[src/rtl/act_word_serializer_pkg.sv]
// act_word_serializer_pkg: shared widths and FSM encoding for the activation word serializer
package act_word_serializer_pkg;
    localparam int ACT_WIDTH = 8;
    localparam int CNT_WIDTH_DEF = 16;
    typedef enum logic [1:0] {
        IDLE = 2'd0,
        RUN  = 2'd1,
        DONE = 2'd2
    } state_t;
endpackage

[src/rtl/act_word_serializer.sv]
// act_word_serializer: splits wide activation words into LSB-first slices, one per cycle
module act_word_serializer
    import act_word_serializer_pkg::*;
#(
    parameter int IN_WIDTH  = 64,
    parameter int OUT_WIDTH = ACT_WIDTH,
    parameter int CNT_WIDTH = CNT_WIDTH_DEF
) (
    input  logic                 clk,
    input  logic                 reset,
    input  logic                 cfg_val,
    output logic                 cfg_rdy,
    input  logic [CNT_WIDTH-1:0] cfg_word_num,
    input  logic                 in_val,
    output logic                 in_rdy,
    input  logic [IN_WIDTH-1:0]  in_data,
    output logic                 out_val,
    input  logic                 out_rdy,
    output logic [OUT_WIDTH-1:0] out_data,
    output logic                 out_last,
    output logic                 busy,
    output logic                 done
);
    localparam int NUM_SLICE = IN_WIDTH / OUT_WIDTH;
    localparam int SW = $clog2(NUM_SLICE);
    localparam logic [SW-1:0] LAST_SLICE = SW'(NUM_SLICE - 1);

    state_t state, state_n;
    logic [IN_WIDTH-1:0]  hold_q;
    logic                 hold_full;
    logic [SW-1:0]        slice_idx;
    logic [CNT_WIDTH-1:0] word_num, words_loaded;
    logic                 zero_done;
    logic                 last_slice, cfg_go, xfer, load;

    always_comb begin
        last_slice = slice_idx == LAST_SLICE;
        cfg_rdy    = state == IDLE;
        busy       = state != IDLE;
        cfg_go     = cfg_val & cfg_rdy;
        out_val    = hold_full & !reset;
        // reload is allowed while the final slice of the held word leaves
        in_rdy     = !reset & (state == RUN) & (words_loaded < word_num) &
                     (!hold_full | (last_slice & out_rdy));
        xfer       = out_val & out_rdy;
        load       = in_val & in_rdy;
        out_data   = hold_q[slice_idx*OUT_WIDTH +: OUT_WIDTH];
        out_last   = out_val & last_slice & (words_loaded == word_num);
        done       = (state == DONE) | zero_done;
        state_n    = state == IDLE ? ((cfg_go && cfg_word_num != '0) ? RUN : IDLE) :
                     state == RUN  ? ((xfer && out_last) ? DONE : RUN) : IDLE;
    end

    always_ff @(posedge clk) begin
        if (reset) begin
            state        <= IDLE;
            hold_q       <= '0;
            hold_full    <= 1'b0;
            slice_idx    <= '0;
            word_num     <= '0;
            words_loaded <= '0;
            zero_done    <= 1'b0;
        end else begin
            state     <= state_n;
            zero_done <= cfg_go && cfg_word_num == '0;
            if (cfg_go) begin
                word_num     <= cfg_word_num;
                words_loaded <= '0;
            end
            if (load) begin
                hold_q       <= in_data;
                hold_full    <= 1'b1;
                slice_idx    <= '0;
                words_loaded <= words_loaded + 1'b1;
            end else if (xfer) begin
                slice_idx <= last_slice ? '0 : slice_idx + 1'b1;
                hold_full <= !last_slice;
            end
        end
    end
endmodule

[config.mk]
export PLATFORM = asap7
export DESIGN_NAME = act_word_serializer
export DESIGN_NICKNAME = d
export VERILOG_FILES = /design/src/rtl/act_word_serializer_pkg.sv /design/src/rtl/act_word_serializer.sv
export SDC_FILE = /design/constraint.sdc
export NUM_CORES = 1
export LEC_CHECK = 0
export BUFFER_PORTS_ARGS = -buffer_cell BUFx2_ASAP7_75t_R
export CORE_ASPECT_RATIO = 1.2
export CORE_MARGIN = 1
export CORE_UTILIZATION = 51
export CORNER = BC
export DETAILED_ROUTE_END_ITERATION = 16
export PLACE_DENSITY = 0.74
export SYNTH_ARGS = -nofsm -noshare
export SYNTH_HDL_FRONTEND = slang
export SYNTH_SLANG_ARGS = --single-unit
export TNS_END_PERCENT = 30
[constraint.sdc]
# times in ps, capacitances in fF
create_clock -name clk -period 310 [get_ports clk]
set_clock_uncertainty 5 [all_clocks]
set_input_delay 62 -clock clk [delete_from_list [all_inputs] [get_ports clk]]
set_output_delay 62 -clock clk [all_outputs]
set_load 3 [all_outputs]
==> results of run 1 <==
==> per-layer routing <==
| layer | GRT usage, % | wire length, um | vias to the layer above |
|---|---|---|---|
| M1 | - | - | 2308 |
| M2 | 21.28 | 613 | 3084 |
| M3 | 19.88 | 823 | 304 |
| M4 | 2.221 | 120 | 56 |
| M5 | 3.614 | 66 | 0 |
| M6 | 0 | 0 | 0 |
| M7 | 0 | 0 | - |
==> power by group through the flow <==
stage | combinational [uW] | sequential (uW) | clock [uW]
after floorplan | 138 | 574 | 0
after global routing | 190 | 558 | 377
final | 182 | 557 | 361
after detailed placement | 175 | 578 | 0
after CTS | 180 | 557 | 364
after global placement | 174 | 577 | 0
==> critical path, delay by kind of cell, from the launching register on <==
| family | cells | cell delay (ps) |
|---|---|---|
| compound gates | 2 | 64 |
| flops | 1 | 45 |
| buf+inv | 2 | 44 |
| simple gates | 1 | 21 |
==> state kept, by name, indices dropped and copies added (netlist names) <==
register	count
slice_idx	3
words_loaded	16
state	2
word_num	16
zero_done	1
hold_full	1
hold_q	64
==> synthesized netlist by cell type (2+ instances only) <==
cell      instances
OA211x2         108
DFFHQNx1        103
NAND2x1          79
INVx1            67
OR2x2            46
AO21x1           36
BUFx2            35
NOR2x1           25
OR3x1            22
AOI21x1          14
OA21x2           13
AND2x2            7
XNOR2x2           7
AND3x1            6
AO22x1            6
BUFx6f            6
OR4x1             6
BUFx3             4
AND4x1            3
AOI22x1           3
OAI21x1           3
OR5x1             3
XNOR2x1           3
AO221x1           2
AO32x1            2
==> timing repair <==
action / in CTS / in global routing
gates resized for setup: 9 / 7
endpoints found under the setup margin: 10 / 5
pin swaps: 1 / 3
setup buffers: 8 / 3
==> how the worst max path moves through the flow <==
stage / start / to / slack [ps] / depth (start not counted)
after floorplan: words_loaded[14] / hold_q[20] / 53 / 9
after global placement: words_loaded[7] / hold_q[14] / 27 / 8
after detailed placement: words_loaded[7] / hold_q[13] / 25 / 8
after CTS: words_loaded[15] / out_last / -2 / 6
after global routing: words_loaded[6] / in_rdy / -2 / 6
final: slice_idx[1] / out_data[0] / -7 / 5
==> metrics by stage <==
stage / cell area (um^2) / std cells / hold WS (ps)
2_1_floorplan: 78.16 / 618 / 38.93
3_3_place_gp: 85.91 / 783 / 40.48
6_report: 89.51 / 810 / 22.67
4_1_cts: 89.07 / 807 / 20.56
5_1_grt: 89.51 / 810 / 19.99
3_5_place_dp: 85.91 / 783 / 41.96
==> layout make-up <==
cell class	instances	area, um^2
well taps	98	2.858
inverters	67	2.989
flip-flops and latches	103	30.09
clock inverters	5	0.5249
multi-input cells	403	41.45
repair buffers	123	9.798
clock buffers	11	1.793
fillers	790	59.09
==> cell families after synthesis <==
kind of cell    count (synthesis)
buf+inv                       112
xor+xnor                       10
flops                         103
fa+ha+maj                       1
compound gates                193
simple gates                  199
==> reports/metrics.cfg, run 1 <==
[status]
status = complete, but fails checks
violations = negative setup slack

[setup_path]
worstPathArrival_ps = 250
crit_type = flip-flop to primary output
rrSetupSlack_ps = 24
worstSetupStartpointType = flip-flop
path_cells = BUFx8 > OA211x2 > OR3x1 > OA21x2 > BUFx2
slowest_stage = OA211x2
r2r_start = words_loaded[15]
cp_max_fo = 43
end_kind = primary output
cpPeakStageDelay_ps = 51
worst_ep_required_time_ps = 243
r2r-end = hold_q[13]
r2r_cells = 9

[logic_synthesis]
ys_seq_area_share_pct = 38.43
synth_compound_gate_area_share_pct = 28.04
ys_types = 34
synth_nets = 703
synth_simple_gate_area_share_pct = 22.68
synthArstFlopShare_pct = 0
synthFlopType = DFFHQNx1
syn_area_um2 = 78.16
synth_top_area_share_pct = 38.43
synthTopCellsByArea = DFFHQNx1 38%, OA211x2 16%, NAND2x1 8.8%
syn_inst = 618
syn_area_per_cell_um2 = 0.1265
ys_seq_elements = 103
synth_comb_area_leader = compound AO/OA/AOI/OAI gates
ys_warn_count = 1
yosys.area.top_type = DFFHQNx1
synth_fa_ha_area_share_pct = 0.1679
synth_xor_area_share_pct = 2.108

[grt]
grt_max_degree = 68
grt_overflow = 0
grt_pass1_vias = 5453
track_usage_pct = 9.651
grt_pass1_wl_um = 2619

[floorplan]
initial_core_util_pct = 52.60
die_y_um = 15.56
boundaryPins = 99
die_x_um = 13.30
die-area_um2 = 207.0
core_area_um2 = 148.6
rows = 49

[clocking]
numCtsBuffers = 9
cts.path.max_buffers = 2
cts_tree = built
holdBufCountCts = 0
clk_pin_slew_worst_paths_ps = 24
clkSinkCount = 103
h-tree-depth = 3
clockRootBuffer = BUFx4
clk_latency_ps = 51

[power]
ir_worst_vdd_mv = 7.973
switching_share_pct = 26.57
p_switching_uw = 292.0
power_uw = 1099
power_density_nw_per_um2 = 12280
p_leak_uw = 0.06159
clkPwrFrac_pct = 32.8
p_int_uw = 807.0
p_seq_share_pct = 50.7
comb_power_share_pct = 16.5

[layout]
final_cell_mix = 108 x OA211x2, 99 x DFFHQNx1, 96 x BUFx2
area_growth_pct = 14.51
num_antenna_cells = 0
final_util_pct = 60.23
drive_gt1_share_pct = 47.05
mostFrequentLayoutCell = OA211x2
layout.nets = 792

[sta]
fin_crit_ps = 316.7
rsz0062_at_grt = true
worst_pin_slew_ps = 85.39
timing.fmax_mhz = 3157
max_slew_margin_pct = 73.32
post-route-worst-setup-slack_ps = -6.732
final_hold_viol_count = 0
fin_crit_sh_pct = 102.2
slew_violations = 0
setup_tns_ps = -6.732
setup_viol = 1

[place]
dp_slack_ps = 24.56
port_buffers = 98
hpwl_um = 1190
place_congestion = 0.5481

[routing]
antenna_left = 0
first_pass_iters = 4
viasPerCell = 7.101
wl_um = 1624
avgRoutedWirePerCell_um = 2.005
drtIter0Drc = 103
vias = 5752
drc = 0

[flow_run]
max_cap_violations = 0

[hold_path]
hold_class = primary input to flip-flop
hp-start = in_val
hold_end = words_loaded[0]
holdPathStages = 2

No activity file was read; power rests on OpenSTA's default activity.
==> run 2, diff against run 1 <==
==> constraint.sdc (replaced) <==
# times in ps, capacitances in fF
create_clock -name clk -period 380 [get_ports clk]
set_clock_uncertainty 5 [all_clocks]
set_input_delay 19 -clock clk [delete_from_list [all_inputs] [get_ports clk]]
set_output_delay 19 -clock clk [all_outputs]
set_load 3 [all_outputs]
==> reports/metrics.cfg, run 2 (synthesis results as in run 1) <==
[layout]
mostFrequentLayoutCell = BUFx2
regMostFlops = hold_q
n_fill_cell = 752
layout.nets = 912
area_growth_pct = 24.23
num_antenna_cells = 0
stdcell_area_um2 = 97.10
largest_reg_flops = 64
final_cell_mix = 235 x BUFx2, 108 x OA211x2, 103 x DFFHQNx1
top_regs = hold_q x64, word_num x16, words_loaded x16
drive_gt1_share_pct = 53.43

[power]
power_density_nw_per_um2 = 8972
p_leak_uw = 0.06418
clkPwrFrac_pct = 27.8
p_switching_uw = 224.1
ir_worst_vdd_mv = 4.869
switching_share_pct = 25.72
p_int_uw = 647.0
comb_power_share_pct = 20.0
p_seq_share_pct = 52.2

[clocking]
post-cts-setup-buffers = 0
clk_latency_ps = 50
cts.path.max_buffers = 2
numCtsBuffers = 9
h-tree-depth = 3
clk_pin_slew_worst_paths_ps = 22
cts_tree = built
clkSinkCount = 103
clockRootBuffer = BUFx4

[grt]
grt_pass1_vias = 6271
global_route.usage.m3_pct = 21.47
grt_max_degree = 68
grt_use_m4_pct = 2.336
grt_overflow = 0
track_usage_pct = 10.11
busiest_layer = M2
grt_use_m2_pct = 21.66
grt_pass1_wl_um = 2788

[sta]
setup_viol = 0
max_slew_margin_pct = 70.29
setup_tns_ps = 0
slew_violations = 0
fin_crit_sh_pct = 80.94
final_hold_viol_count = 0
fin_crit_ps = 307.6
worst_pin_slew_ps = 95.06
timing.fmax_mhz = 3251
rsz0062_at_grt = false

[floorplan]
boundaryPins = 99
rows = 49
initial_core_util_pct = 52.60
die_y_um = 15.56
die-area_um2 = 207.0
die_x_um = 13.30
core_area_um2 = 148.6

[place]
port_buffers = 98
placement.cell_area_um2 = 85.50
place_congestion = 0.5351
hpwl_um = 1162

[routing]
wl_um = 1689
antenna_left = 0
vias = 6367
drtIter0Drc = 166
avgRoutedWirePerCell_um = 1.818
drc = 0
viasPerCell = 6.854
first_pass_iters = 4

[hold_path]
hp-start = out_rdy
hold_class = primary input to flip-flop

[setup_path]
startpoint = words_loaded[14]
crit_type = flip-flop to flip-flop
r2r-end = hold_q[57]
cp_max_fo = 32
rrSetupSlack_ps = 72
end_kind = flip-flop
r2r_start = words_loaded[14]
worstPathArrival_ps = 344
crit_end = hold_q[57]
r2r_cells = 8
worstSetupStartpointType = flip-flop
worst_ep_required_time_ps = 417

[flow_run]
max_cap_violations = 0

[status]
status = complete, no violations

[run 2: cell types whose count changed in the layout (fill, tap and decap cells not counted), moves of 2 or more]
| cell | delta |
|---|---|
| BUFx2 | +139 |
| AND4x2 | -2 |
| INVx2 | -4 |
| BUFx3 | -15 |
| DFFHQNx2 | -4 |
| DFFHQNx1 | +4 |
| INVx1 | +4 |
| AND4x1 | +2 |
| INVx6 | -3 |
[run 2: worst min path at each step]
stage | end | slack, ps | depth (start not counted)
floorplan | words_loaded[0] | 20 | 1
global placement | hold_q[18] | 36 | 2
detailed placement | hold_q[20] | 37 | 2
CTS | slice_idx[0] | 2 | 4
global route | slice_idx[0] | 1 | 4
finish | slice_idx[0] | 4 | 4
[run 2: per-stage QoR]
step	utilization [%]	setup WS [ps]	total power, uW	hold slack, ps	std cells
final	65.35	72.44	871.2	3.963	929
after global routing	65.35	60.07	892.0	1.451	929
after CTS	65.35	76.19	872.6	1.728	929
after detailed placement	57.54	74.61	613.9	36.55	779
after global placement	57.54	77.50	612.2	36.41	779
after floorplan	-	123.4	581.3	20.01	618
[run 2: layout make-up]
class                   count  area [um^2]  share of cell area [%]
well taps                  98        2.858                   2.943
flip-flops and latches    103        30.03                   30.93
clock inverters             2       0.1458                  0.1502
inverters                  67        2.931                   3.018
multi-input cells         403        41.42                   42.66
clock buffers              13        1.618                   1.667
repair buffers            243        18.09                   18.63
[run 2: what timing repair did]
action,CTS,global route
gates resized for setup,0,0
hold buffers,135,0
hold endpoints to repair,88,0
setup endpoints to repair,0,0
[run 2: critical path, cell delays in order (launching register included)]
cell      delay (ps)
DFFHQNx1          56
XNOR2x1           22
OA211x2           21
OA211x2           23
AND4x1            29
AO211x2           58
BUFx6f            34
OR2x2             21
OA211x2           19
[run 2: routing by layer]
layer | vias to the layer above | routed length (um)
M4 | 66 | 141
M5 | 0 | 67
M2 | 3401 | 610
M6 | 0 | 0
M1 | 2546 | -
M3 | 354 | 870
M7 | - | 0
[run 2: power by group through the flow]
stage / Combinational [uW] / Clock, uW / Sequential, uW
5_1_grt: 181 / 255 / 456
3_3_place_gp: 141 / 0 / 471
4_1_cts: 173 / 245 / 455
2_1_floorplan: 113 / 0 / 469
6_report: 174 / 242 / 455
3_5_place_dp: 143 / 0 / 471
